$ cat src/rtl/ttt_pkg.sv
// Shared tic-tac-toe definitions: FSM encoding, winner codes, win-line masks.
// Latency: n/a (constants only).
// Backpressure: n/a.
package ttt_pkg;

  typedef enum logic [2:0] {
    ST_IDLE   = 3'd0,
    ST_CHECK  = 3'd1,
    ST_COMMIT = 3'd2,
    ST_EVAL   = 3'd3,
    ST_DONE   = 3'd4
  } state_t;

  localparam logic [1:0] WIN_NONE = 2'b00;
  localparam logic [1:0] WIN_P1   = 2'b01;
  localparam logic [1:0] WIN_P2   = 2'b10;
  localparam logic [1:0] WIN_DRAW = 2'b11;

  localparam int CELLS = 9;

  // Index 0..2 rows, 3..5 columns, 6..7 diagonals; bit i = cell i, row-major.
  localparam logic [7:0][8:0] WIN_LINES = {
    9'h054,  // diagonal 2,4,6
    9'h111,  // diagonal 0,4,8
    9'h124,  // column 2,5,8
    9'h092,  // column 1,4,7
    9'h049,  // column 0,3,6
    9'h1C0,  // row 6,7,8
    9'h038,  // row 3,4,5
    9'h007   // row 0,1,2
  };

endpackage

$ cat src/rtl/board_state_win_detect.sv
// Flags a completed row, column or diagonal on one player's occupancy board.
// Latency: combinational.
// Backpressure: none.
module win_detect
  import ttt_pkg::*;
(
  input  logic [8:0] board,
  output logic       win
);

  // OR of all eight full-line matches
  always_comb begin
    win = 1'b0;
    for (int i = 0; i < 8; i++) begin
      if ((board & WIN_LINES[i]) == WIN_LINES[i]) win = 1'b1;
    end
  end

endmodule

$ cat src/rtl/board_state.sv
// Tic-tac-toe board: validates button presses, commits marks, detects win/draw.
// Latency: press edge -> accept/reject visible 2 cycles later, result 3 cycles later.
// Backpressure: none; presses outside IDLE/DONE are dropped. Option: BOARD_STATE_RESTART_EN adds new_game.
module board_state
  import ttt_pkg::*;
#(
  parameter bit FIRST_MARK_X = 1'b1
) (
  input  logic       clk,
  input  logic       clr_n,
  input  logic       enter,
  input  logic [3:0] cell_sel,
  input  logic       player_turn,
`ifdef BOARD_STATE_RESTART_EN
  input  logic       new_game,
`endif
  output logic       move_accept,
  output logic       move_reject,
  output logic [8:0] board_x,
  output logic [8:0] board_o,
  output logic [3:0] move_count,
  output logic       game_over,
  output logic [1:0] winner
);

  state_t     state;
  logic       enter_q;
  logic       armed;      // enter has been seen low since reset
  logic [3:0] cell_q;
  logic       turn_q;
  logic       mark_x_q;
  logic       press;
  logic       restart;
  logic [8:0] cell_mask;
  logic       cell_bad;
  logic [8:0] mover_board;
  logic       line_win;

  assign press = enter & ~enter_q & armed;

`ifdef BOARD_STATE_RESTART_EN
  assign restart = new_game & ((state == ST_IDLE) | (state == ST_DONE));
`else
  assign restart = 1'b0;
`endif

  // Out-of-range indices yield an empty mask, which is then treated as illegal.
  assign cell_mask   = (cell_q < 4'(CELLS)) ? (9'd1 << cell_q) : 9'd0;
  assign cell_bad    = (cell_mask == 9'd0) | (|((board_x | board_o) & cell_mask));
  assign mover_board = mark_x_q ? board_x : board_o;

  win_detect u_win_detect (
    .board (mover_board),
    .win   (line_win)
  );

  // Move FSM; the win/draw decision is registered at the end of COMMIT so it
  // is already visible while the FSM sits in EVAL.
  always_ff @(posedge clk or negedge clr_n) begin
    if (!clr_n) begin
      state       <= ST_IDLE;
      enter_q     <= 1'b0;
      armed       <= 1'b0;
      cell_q      <= 4'd0;
      turn_q      <= 1'b0;
      mark_x_q    <= 1'b0;
      move_accept <= 1'b0;
      move_reject <= 1'b0;
      board_x     <= 9'd0;
      board_o     <= 9'd0;
      move_count  <= 4'd0;
      game_over   <= 1'b0;
      winner      <= WIN_NONE;
    end else begin
      enter_q     <= enter;
      armed       <= armed | ~enter;
      move_accept <= 1'b0;
      move_reject <= 1'b0;
      if (restart) begin
        board_x    <= 9'd0;
        board_o    <= 9'd0;
        move_count <= 4'd0;
        game_over  <= 1'b0;
        winner     <= WIN_NONE;
        state      <= ST_IDLE;
      end else begin
        case (state)
          ST_IDLE: begin
            if (press) begin
              cell_q   <= cell_sel;
              turn_q   <= player_turn;
              mark_x_q <= ~((~player_turn) ^ FIRST_MARK_X);
              state    <= ST_CHECK;
            end
          end
          ST_CHECK: begin
            if (cell_bad) begin
              move_reject <= 1'b1;
              state       <= ST_IDLE;
            end else begin
              move_accept <= 1'b1;
              if (mark_x_q) board_x <= board_x | cell_mask;
              else          board_o <= board_o | cell_mask;
              move_count  <= move_count + 4'd1;
              state       <= ST_COMMIT;
            end
          end
          ST_COMMIT: begin
            // Line check first so a winning ninth move never reads as a draw.
            if (line_win) begin
              winner    <= turn_q ? WIN_P2 : WIN_P1;
              game_over <= 1'b1;
            end else if (move_count == 4'(CELLS)) begin
              winner    <= WIN_DRAW;
              game_over <= 1'b1;
            end
            state <= ST_EVAL;
          end
          ST_EVAL: begin
            state <= game_over ? ST_DONE : ST_IDLE;
          end
          ST_DONE: begin
            if (press) move_reject <= 1'b1;
          end
          default: state <= ST_IDLE;
        endcase
      end
    end
  end

endmodule

$ cat config.mk
export PLATFORM = ihp-sg13g2
export DESIGN_NAME = board_state
export DESIGN_NICKNAME = d
export VERILOG_FILES = /design/src/rtl/ttt_pkg.sv /design/src/rtl/board_state_win_detect.sv /design/src/rtl/board_state.sv
export SDC_FILE = /design/constraint.sdc
export NUM_CORES = 1
export LEC_CHECK = 0
export BUFFER_PORTS_ARGS = -buffer_cell sg13g2_buf_2
export CAP_MARGIN = 40
export CORE_MARGIN = 20
export CORE_UTILIZATION = 40
export CTS_CLUSTER_DIAMETER = 120
export DETAILED_ROUTE_END_ITERATION = 6
export GPL_ROUTABILITY_DRIVEN = 0
export PLACE_DENSITY = 0.62
export SLEW_MARGIN = 5
export SYNTH_ARGS = -nofsm -noshare
export SYNTH_HDL_FRONTEND = slang
export SYNTH_SLANG_ARGS = --single-unit
$ cat constraint.sdc
create_clock -name clk -period 1.1 [get_ports clk]
set_input_delay 0.165 -clock clk [delete_from_list [all_inputs] [get_ports clk]]
set_output_delay 0.165 -clock clk [all_outputs]
set_load 0.02 [all_outputs]
Word-level counts from Yosys, hierarchy flattened
Cells that the tools add are included.
- register bits: 38
- bits of input ports: 8
- output and inout bits: 27
- word-level logic and storage cells: 78
- $add $sub $neg: 1
- order comparisons: 1
- eq/ne operators: 14
- shift-type cells: 1
- multiplexer cells: 24
- bitwise gates (word level): 14
- reduce and logical (&&, ||, !) cells: 10
- operators by type and width (operator ; count):
    $eq 3x3->1 const B ; 9
    $or 9x9->9 ; 3
    $mux 9 ; 2
    $pmux 3 s5 ; 1
    $mux 1 ; 14
    $and 9x9->9 ; 1
    $logic_not 9->1 ; 1
    $reduce_or 9->1 ; 1
    $shl 1x4->9 const A ; 1
    $mux 2 ; 4
    $reduce_and 2->1 ; 4
    $eq 3x2->1 const B ; 2
    $mux 3 ; 2
    $not 1->1 ; 6
    $reduce_and 3->1 ; 2
    $add 4x1->4 const B ; 1
    $eq 4x4->1 const B ; 1
    $lt 4x4->1 const B ; 1
    $eq 3x1->1 const B ; 1
    $logic_not 3->1 ; 1
    $and 1x1->1 ; 2
    $ne 2x2->1 const B ; 1
    $or 1x1->1 ; 2
    $pmux 1 s2 ; 1
    $reduce_bool 2->1 ; 1

Depth between registers and ports, before layout
Gate-level depths: netlist of run 1.
- depth after elaboration: 12
- depth in mapped cells: 7
- mapped depth without buffers: 7

Cells and area by module
Synthesis of run 1 repeated with hierarchy kept, for this count alone.
- cells, all modules: 211
- area, all modules: 3436.2 µm²
- by module, submodules not included (module ; instances ; cells each ; area an instance (µm²) ; sequential area each (µm²)):
    board_state ; 1 ; 202 ; 3345.6 ; 1861.6
    win_detect ; 1 ; 9 ; 90.6 ; 0.0

Worst setup path after synthesis of run 1
Ideal clock, no wire load.
- path type: register to register
- start point: reg board_o[6]
- end point: reg move_count[3]
- arrival: 1.120 ns
- data required time: 0.975 ns
- setup slack: -0.145 ns
- cell stages (with the launch flop): 7
- period minus slack after synthesis: 1.245 ns
- path through: dfrbpq_1 > nor2_1 > a21oi_1 > a221oi_1 > nand3_1 > nor3_1 > xor2_1
- cells in the longest elaborated chain, start to end: 6
- RTL lines (element ; line ; source):
    from (decl) ; board_state.sv:20 ; output logic [8:0] board_o,
    from (signal assigned) ; board_state.sv:103 ; else board_o <= board_o | cell_mask;
    $or 9x9->9 ; board_state.sv:49 ; assign cell_bad = (cell_mask == 9'd0) | (|((board_x | board_o) & cell_mask));
    $and 9x9->9 ; board_state.sv:49 ;
    $reduce_or 9->1 ; board_state.sv:49 ;
    $or 1x1->1 ; board_state.sv:49 ;
    $not 1->1 (no source line) ; - ;
    $reduce_and 2->1 (no source line) ; - ;
    to (signal assigned) ; board_state.sv:104 ; move_count <= move_count + 4'd1;
    to (decl) ; board_state.sv:21 ; output logic [3:0] move_count,
No other way between the ends.
A chain may end at the register's enable or synchronous reset.

Worst setup path in the final report of run 1
- start point: reg cell_q[2]
- end point: reg board_x[7]
- cells in the longest elaborated chain, start to end: 7
- elaborated cells between the ends (all ways): 10
- those cells by class: order compare: 1; shift: 1; mux: 1; bitwise: 4; reduce/logical: 3
- RTL lines (element ; line ; source):
    from (decl) ; board_state.sv:29 ; logic [3:0] cell_q;
    from (signal assigned) ; board_state.sv:90 ; cell_q <= cell_sel;
    $lt 4x4->1 / $shl 1x4->9 (equally long branches) ; board_state.sv:48 ; assign cell_mask = (cell_q < 4'(CELLS)) ? (9'd1 << cell_q) : 9'd0;
    $mux 9 (*) ; board_state.sv:48 ;
    $and 9x9->9 ; board_state.sv:49 ;
    $reduce_or 9->1 ; board_state.sv:49 ;
    $or 1x1->1 ; board_state.sv:49 ;
    $not 1->1 (no source line) ; - ;
    $reduce_and 3->1 (no source line) ; - ;
    to (signal assigned) ; board_state.sv:102 ; if (mark_x_q) board_x <= board_x | cell_mask;
    to (decl) ; board_state.sv:19 ; output logic [8:0] board_x,
Every way passes the cells marked *; elsewhere a longest branch is shown, timed or not.

==> results of run 1 <==
## cell type report
type	instances	area (um2)	area share
Inverter	9	54.4	0.0132
Clock buffer	14	167	0.0404
Multi-Input combinational cell	116	1250	0.303
Sequential cell	38	1880	0.456
Clock inverter	2	10.9	0.00264
Timing Repair Buffer	87	762	0.185
## cells by family after synthesis
group,after synthesis
simple gates,65
buf+inv,10
compound gates,43
mux,4
flops,38
xor+xnor,4
## where the power goes
group          internal [mW]  total, mW  switching, mW
Clock                  0.356      0.686          0.330
Sequential              2.66       2.98          0.324
Combinational           1.00       2.07           1.07
## critical path, cell delays in order (launching register included)
cell and delay (ps):
dfrbpq_2 220, nor2b_2 100, and2_1 80, a221oi_1 180, nand3_1 110, buf_4 120, inv_4 40, and2_2 110
a21o_1 110
## registers in the layout, indices dropped and copies added, names as in the netlist
name	count
cell_q	4
game_over	1
move_reject	1
turn_q	1
board_x	9
move_count	4
move_accept	1
board_o	9
enter_q	1
mark_x_q	1
state	3
armed	1
winner	2
## timing repair
action                     in CTS  in global routing
hold endpoints to repair        0                  0
pin swaps                       4                 15
resized for setup               1                 12
setup endpoints to repair      20                 28
setup buffers                   7                  2
## routing by layer
metal / wire (um) / part of all wire / GRT usage
Metal5: 0 / 0 / 0
Metal4: 150 / 0.022 / 0.000578
Metal3: 2960 / 0.43 / 0.0938
Metal2: 3720 / 0.54 / 0.154
## how the worst max path moves through the flow
stage	startpoint	end	slack (ps)
finish	cell_q[2]$_DFFE_PN0P_	board_x[7]$_DFFE_PN0P_	-70
floorplan	cell_q[2]$_DFFE_PN0P_	board_o[4]$_DFFE_PN0P_	-90
CTS	cell_q[2]$_DFFE_PN0P_	board_x[5]$_DFFE_PN0P_	-80
global route	cell_q[2]$_DFFE_PN0P_	board_x[1]$_DFFE_PN0P_	-170
detailed placement	cell_q[2]$_DFFE_PN0P_	board_x[5]$_DFFE_PN0P_	-80
global placement	cell_q[2]$_DFFE_PN0P_	board_o[5]$_DFFE_PN0P_	-30
## stage by stage
step | util | std cells | power, mW | instance area [um2] | TNS (ps)
2_1_floorplan | - | 164 | 3.96 | 3170 | -1330
6_report | 0.562 | 266 | 5.74 | 4130 | -1200
3_3_place_gp | 0.518 | 241 | 4.83 | 3800 | -325
4_1_cts | 0.552 | 264 | 5.66 | 4060 | -1250
5_1_grt | 0.562 | 266 | 6.05 | 4130 | -3070
3_5_place_dp | 0.518 | 241 | 4.87 | 3800 | -1190
## layout by cell type, fill, tap and decap left out, types with 3 or more instances in the layout
cell type  instances
a21o_1            24
a22oi_1           11
and2_1             5
and2_2             3
buf_1             50
buf_2             37
buf_4             11
buf_8              3
dfrbpq_1          27
dfrbpq_2          11
inv_1             10
mux2_1             4
nand2_1            9
nand2b_1          11
nand3_1            4
nand4_1            3
nor2_1            13
nor2_2             3
nor3_2             3
o21ai_1            3
or2_1              4
xnor2_1            3
==> impl_metrics.yaml, run 1 <==
outcome:
  outcome: "finished with violations"
  violations: "negative setup slack"
floorplanning:
  die-area_um2: 16600
  start_util: 0.428
  rows: 22
  core_area_um2: 7340
  io_pins: 35
  die_h_um: 129
  tap_cells: 0
  die_w_um: 129
route:
  ant_nets: 0
  avgRoutedWirePerCell_um: 25.7
  remaining_drc_errors: 0
  drt_wl_total_um: 6830
  num_vias: 1516
  vias_per_cell: 5.70
  drtPass1Iterations: 4
  drt-initial-drc-count: 67
yosys:
  syn-cell-area_um2: 3150
  synth_top_area_share: 0.592
  yosysTopAreaCell: "dfrbpq_1"
  synth.area.mux_share: 0.0231
  syn_avg_cell_area_um2: 19.2
  yosys.cell_types.count: 28
  synthCells: 164
  synth_seq_cells: 38
  syn-num-nets: 172
  ys_seq_area_frac: 0.592
  netlist_top_cells_area: "dfrbpq_1 (59%), a21o_1 (9.7%), a22oi_1 (3.8%)"
  yosys.area_share.simple: 0.187
  synthXorXnorAreaFrac: 0.0185
  synth_comb_area_leader: "simple AND/OR/NAND/NOR gates"
  synth_warnings: 1
  post-synth-top-count-cell: "dfrbpq_1"
  synthFlopType: "dfrbpq_1"
  synth_compound_area_frac: 0.160
  synth_common_cells: "dfrbpq_1 (38), a21o_1 (24), nor2_1 (15), a22oi_1 (11), nand2b_1 (11)"
timing:
  drv_fanout: 0
  rsz0062_at_grt: "yes"
  worst_pin_slew_ps: 261
  fin_ws_ps: -74.6
  slew_viol_final: 0
  period_minus_slack_ps: 1170
  setup_viol: 20
  post-route-period-util: 1.07
  fmax_mhz: 851
  hold_violations: 0
  fin_skew_ps: 5.21
  timing.hold.ws_ps: 44.6
  relSlewSlack: 0.896
place:
  place_ws_ps: -84.2
  hpwl_um: 5350
  port-buffer-count: 34
worst_setup_path:
  r2r_start: "cell_q[2]$_DFFE_PN0P_"
  required_ps: 1210
  reg2reg_slack_ps: -70
  ff2ff_path_depth: 8
  timing.rr.end: "board_x[7]$_DFFE_PN0P_"
  cp.arrival_ps: 1290
  critPathCaptureType: "flip-flop"
  critical_path.startpoint_type: "flip-flop"
  cp_max_fo: 6
  path_class: "reg -> reg"
clocking:
  clock_path_buffers: 2
  cts_sinks: 38
  numCtsBuffers: 9
  cts_tree: "built"
  cts_max_level: 3
  hold_buffers: 0
  root_buffer: "buf_4"
  path_clk_slew_ps: 40
  clkLatencyLatePin_ps: 230
final_layout:
  fillCellCount: 417
  final_nets: 269
  areaGrowthSynthToFinish_pct: 31.2
  antenna_cells: 0
  drive_gt1_frac: 0.286
flow_run:
  cap_violations: 0
global_route:
  gr-total-overflow: 0
  grt_pass1_vias: 1595
  grt_first_pass_wirelength_um: 10600
  grt_usage: 0.0602
  grt_start_max_net_pins: 9
  antenna_found_initial: 0
pwr:
  p_per_area_nw_per_um2: 1390
  vdd_drop_max_v: 0.0111
  power_leakage_nw: 224
min_path:
  hp-class: "in -> reg"
  hp-start: "enter"
  hold_end: "enter_q$_DFF_PN0_"
  whs_path_depth: 1
(Power assumes the default switching activity.)
==> inputs of run 2 (changes only) <==
==> constraint.sdc (replaced) <==
create_clock -name clk -period 1.1 [get_ports clk]
set_input_delay 0.055 -clock clk [delete_from_list [all_inputs] [get_ports clk]]
set_output_delay 0.055 -clock clk [all_outputs]
set_load 0.02 [all_outputs]
==> run 2 against run 1 <==
Compared with the run above: the run still ends with negative setup slack unresolved; largest cell class unchanged; cell count up 3.4%; clock skew up 1.3 ps; maximum frequency down 4.3%; clock-buffer cell count unchanged; first-iteration DRC count up 75%; non-clock buffer count up 9; power up 2.1%; setup slack worse by 53 ps.
==> impl_metrics.yaml, run 2 (synthesis gave the netlist of run 1 again) <==
outcome:
  outcome: "finished with violations"
  violations: "negative setup slack"
pwr:
  p_comb_frac: 0.373
  power.share.sequential: 0.511
  p_sw_frac: 0.299
  p_int_mw: 4.10
  clockPowerShare: 0.116
  p_per_area_nw_per_um2: 1380
  vdd_drop_max_v: 0.0162
  power_switching_mw: 1.75
  power_leakage_nw: 216
worst_setup_path:
  critical_path.startpoint_type: "flip-flop"
  r2r_start: "cell_q[2]$_DFFE_PN0P_"
  path_buf_inv: 2
  timing.rr.end: "board_x[5]$_DFFE_PN0P_"
  critPathMaxStageDelay_ps: 230
  cp_max_fo: 6
  critPathCaptureType: "flip-flop"
  cp.arrival_ps: 1330
  path_cells: "nor2b_2 -> and2_1 -> a221oi_1 -> nand3_1 -> buf_4 -> inv_4 -> and2_2 -> a21o_1"
  required_ps: 1200
  path_class: "reg -> reg"
  cpLargestDelayFamily: "simple AND/OR/NAND/NOR gates"
  reg2reg_slack_ps: -130
  slowest_stage: "dfrbpq_2"
  ff2ff_path_depth: 8
timing:
  relSlewSlack: 0.895
  rsz0062_at_grt: "yes"
  drv_fanout: 0
  fin_skew_ps: 6.46
  worst_pin_slew_ps: 263
  post-route-period-util: 1.12
  period_minus_slack_ps: 1230
  fmax_mhz: 814
  slew_viol_final: 0
  hold_violations: 0
  setup_viol: 24
  finalSetupTns_ps: -2280
  fin_ws_ps: -128
global_route:
  gr-total-overflow: 0
  grt_pass1_vias: 1600
  grt_first_pass_wirelength_um: 10400
  grt_start_max_net_pins: 9
  grt_usage: 0.0596
  antenna_found_initial: 0
clocking:
  cts_sinks: 38
  cts_max_level: 3
  cts_tree: "built"
  clock_path_buffers: 2
  numCtsBuffers: 9
  clkLatencyLatePin_ps: 220
  path_clk_slew_ps: 40
  root_buffer: "buf_4"
final_layout:
  reg.largest.list: "board_o x9, board_x x9"
  final_nets: 278
  drive_gt1_frac: 0.298
  final_cell_mix: "buf_1 (54), buf_2 (40), dfrbpq_1 (26), a21o_1 (24), nor2_1 (13)"
  fin_cells: 275
  areaGrowthSynthToFinish_pct: 34.8
  antenna_cells: 0
  postLayoutCoreUtil: 0.578
  layout_commonest_cell: "buf_1"
  final_cell_area_um2: 4240
route:
  remaining_drc_errors: 0
  drt-initial-drc-count: 117
  num_vias: 1577
  vias_per_cell: 5.73
  drt_wl_total_um: 7040
  ant_nets: 0
  drtPass1Iterations: 4
  avgRoutedWirePerCell_um: 25.6
place:
  placed_area_um2: 3800
  port-buffer-count: 34
  dpl.cell_count: 241
  hpwl_um: 5160
floorplanning:
  io_pins: 35
  start_util: 0.428
  die_w_um: 129
  rows: 22
  die-area_um2: 16600
  tap_cells: 0
  die_h_um: 129
  core_area_um2: 7340
min_path:
  hp-start: "cell_sel[0]"
  whs_path_depth: 2
  hold_end: "cell_q[0]$_DFFE_PN0P_"
  hp-class: "in -> reg"
flow_run:
  cap_violations: 0
run 2: changes by cell type in the layout (fill, tap and decap cells not counted):
cell | previous run | this run
nor3_2 | 3 | 4
buf_8 | 3 | 5
buf_1 | 50 | 54
dlygate4sd3_1 | 0 | 1
dfrbpq_1 | 27 | 26
buf_2 | 37 | 40
nor3_1 | 1 | 0
buf_4 | 11 | 10
dfrbpq_2 | 11 | 12
run 2: per-layer routing:
metal	wire (um)	share of wire	track usage	vias up
Metal1	-	-	-	824
Metal2	3710	0.53	0.153	718
Metal3	3080	0.44	0.0925	35
Metal4	258	0.037	0	0
Metal5	0	0	0	-
run 2: how the worst max path moves through the flow:
stage / from / end / slack (ps) / cells after the start
after detailed placement: cell_q[2]$_DFFE_PN0P_ / board_x[5]$_DFFE_PN0P_ / -70 / 8
after CTS: cell_q[2]$_DFFE_PN0P_ / board_x[5]$_DFFE_PN0P_ / -70 / 8
final: cell_q[2]$_DFFE_PN0P_ / board_x[5]$_DFFE_PN0P_ / -130 / 8
after floorplan: cell_q[2]$_DFFE_PN0P_ / board_o[4]$_DFFE_PN0P_ / -90 / 7
after global placement: cell_q[2]$_DFFE_PN0P_ / board_o[4]$_DFFE_PN0P_ / -40 / 8
after global routing: cell_q[2]$_DFFE_PN0P_ / board_x[7]$_DFFE_PN0P_ / -190 / 8
run 2: layout make-up:
type	instances	area, um2
multi-input combinational	116	1260
clock buffer	14	167
timing repair buffer	96	867
clock inverter	2	10.9
inverter	9	54.4
fill	418	3100
sequential	38	1880
run 2: power groups by stage:
stage	registers (mW)	logic, mW	clock network, mW
2_1_floorplan	3.20	0.765	0
3_3_place_gp	2.98	1.84	0
3_5_place_dp	3.00	1.85	0
4_1_cts	2.96	1.98	0.696
5_1_grt	3.04	2.38	0.754
6_report	2.99	2.19	0.678
run 2: timing repair:
item / CTS / global route
setup buffers: 10 / 11
setup endpoints to repair: 20 / 26
endpoints found under the hold margin: 2 / 0
gates resized for setup: 3 / 20
pin swaps: 7 / 15
hold buffers: 1 / 0
run 2: through the flow:
step	worst slack [ps]	power (mW)	hold slack, ps
after floorplan	-86.4	3.96	87.2
after CTS	-72.1	5.64	16.0
after detailed placement	-70.7	4.86	163
final	-128	5.86	27.7
after global placement	-44.5	4.82	159
after global routing	-187	6.18	2.66
==> inputs of run 3 (changes only) <==
--- a/config.mk
+++ b/config.mk
@@ -12,7 +12,9 @@
 export CTS_CLUSTER_DIAMETER = 120
 export DETAILED_ROUTE_END_ITERATION = 6
 export GPL_ROUTABILITY_DRIVEN = 0
+export GPL_TIMING_DRIVEN = 0
 export PLACE_DENSITY = 0.62
+export REMOVE_ABC_BUFFERS = 1
 export SLEW_MARGIN = 5
 export SYNTH_ARGS = -nofsm -noshare
 export SYNTH_HDL_FRONTEND = slang
==> run 3 against run 2 <==
Compared with the run above: core utilization fell by 5.6 points; hold slack got worse by 7.8 ps; sequential share of layout area rose by 4.7 points; critical path type unchanged; critical endpoint is now board_o[1]$_DFFE_PN0P_; register-to-register slack improved by 50 ps; the flow still finishes with violations (negative setup slack); global-route usage fell by 0.48 points.
==> impl_metrics.yaml, run 3 (synthesis gave the netlist of run 1 again) <==
worst_setup_path:
  critical_path.startpoint_type: "flip-flop"
  ff2ff_path_depth: 8
  required_ps: 1210
  path_cells: "nand2b_1 -> nor2_2 -> a221oi_1 -> nand3_1 -> buf_4 -> inv_4 -> and2_2 -> a21o_1"
  path_class: "reg -> reg"
  critPathCaptureType: "flip-flop"
  critPathMaxStageDelay_ps: 230
  cp.arrival_ps: 1290
  slowest_stage: "dfrbpq_2"
  cp_max_fo: 7
min_path:
  whs_path_depth: 2
  hp-class: "in -> reg"
timing:
  setup_viol: 19
  post-route-period-util: 1.07
  hold_violations: 0
  fin_skew_ps: 4.05
  relSlewSlack: 0.902
  worst_pin_slew_ps: 247
  period_minus_slack_ps: 1180
  fmax_mhz: 847
  drv_fanout: 0
  slew_viol_final: 0
  rsz0062_at_grt: "yes"
  fin_ws_ps: -80.4
floorplanning:
  io_pins: 35
  start_util: 0.428
  die_h_um: 129
  die_w_um: 129
  tap_cells: 0
  rows: 22
  core_area_um2: 7340
  die-area_um2: 16600
pwr:
  power_leakage_nw: 243
  vdd_drop_max_v: 0.00858
  p_per_area_nw_per_um2: 1400
  clockPowerShare: 0.113
  power_switching_mw: 1.60
  p_int_mw: 3.75
  power.share.sequential: 0.578
  p_sw_frac: 0.299
  p_comb_frac: 0.309
  total_power_mw: 5.35
clocking:
  clkLatencyLatePin_ps: 230
  cts_tree: "built"
  root_buffer: "buf_4"
  path_clk_slew_ps: 40
  cts_sinks: 38
  cts_max_level: 3
  numCtsBuffers: 9
  clock_path_buffers: 2
place:
  hpwl_um: 4740
  port-buffer-count: 34
route:
  drt_wl_total_um: 6300
  num_vias: 1433
  ant_nets: 0
  avgRoutedWirePerCell_um: 27.3
  drt-initial-drc-count: 131
  remaining_drc_errors: 0
  drtPass1Iterations: 4
  vias_per_cell: 6.20
global_route:
  grt_first_pass_wirelength_um: 9610
  grt_start_max_net_pins: 9
  gr-total-overflow: 0
  grt_usage: 0.0547
  grt_pass1_vias: 1450
  antenna_found_initial: 0
final_layout:
  final_nets: 239
  areaGrowthSynthToFinish_pct: 21.7
  reg.largest.list: "board_o x9, board_x x9"
  drive_gt1_frac: 0.312
  layout_commonest_cell: "buf_2"
  final_cell_mix: "buf_2 (34), dfrbpq_1 (27), a21o_1 (24), buf_1 (21)"
  postLayoutCoreUtil: 0.521
  antenna_cells: 0
outcome:
  outcome: "finished with violations"
  violations: "negative setup slack"
flow_run:
  cap_violations: 0
[run 3: changes by cell type in the layout (fill, tap and decap cells not counted), moves of 2 or more]
cell    change
buf_1      -33
nor2_2      +2
nor2_1      -2
buf_8       -5
buf_2       -6
[run 3: final timing paths]
check,startpoint,end,slack [ps]
max,cell_q[0]$_DFFE_PN0P_,board_o[1]$_DFFE_PN0P_,-80
min,cell_sel[3],cell_q[3]$_DFFE_PN0P_,20
max reg2reg,cell_q[0]$_DFFE_PN0P_,board_o[1]$_DFFE_PN0P_,-80
min reg2reg,winner[1]$_DFFE_PN0P_,winner[1]$_DFFE_PN0P_,280
max in group asynchronous,clr_n,board_x[6]$_DFFE_PN0P_,610
min in group asynchronous,clr_n,board_x[3]$_DFFE_PN0P_,150
[run 3: layer usage]
metal / track usage / wire length [um] / up-vias
Metal1: - / - / 738
Metal2: 0.139 / 3270 / 655
Metal3: 0.0859 / 2830 / 40
Metal4: 0 / 205 / 0
Metal5: 0 / 0 / -
[run 3: what timing repair did]
item                                   4_1_cts  5_1_grt
setup buffers                               12        4
endpoints found under the hold margin        2        0
hold buffers                                 1        0
setup endpoints to repair                   22       27
pin swaps                                    3        7
gates resized for setup                     15        5
[run 3: power groups by stage]
stage	Sequential, mW	Combinational [mW]	Clock (mW)
floorplan	3.17	0.753	0
global placement	3.05	1.45	0
detailed placement	3.07	1.48	0
CTS	3.08	1.62	0.619
global route	3.16	1.81	0.670
finish	3.10	1.65	0.607
[run 3: through the flow]
stage	cell area (um2)	setup WS [ps]	hold slack [ps]	setup TNS (ps)	instances
after CTS	3780	-70.3	15.3	-962	227
after floorplan	3140	-145	87.2	-2250	163
final	3830	-80.4	19.9	-1200	231
after detailed placement	3490	-356	162	-6790	203
after global placement	3450	-321	159	-6140	197
after global routing	3830	-161	0.0175	-2700	231
[run 3: final cells by class]
cell class | count | area (um2)
clock inverters | 2 | 10.9
clock buffers | 9 | 131
inverters | 9 | 54.4
multi-input cells | 116 | 1260
fillers | 410 | 3510
repair buffers | 57 | 492
flip-flops and latches | 38 | 1880
[run 3: worst max-delay path, delay by kind of cell (launching register included)]
family | cells | cell delay [ps]
and+or+nand+nor | 4 | 400
DFF | 1 | 230
buffers and inverters | 2 | 150
AOI/OAI and AO/OA | 2 | 290
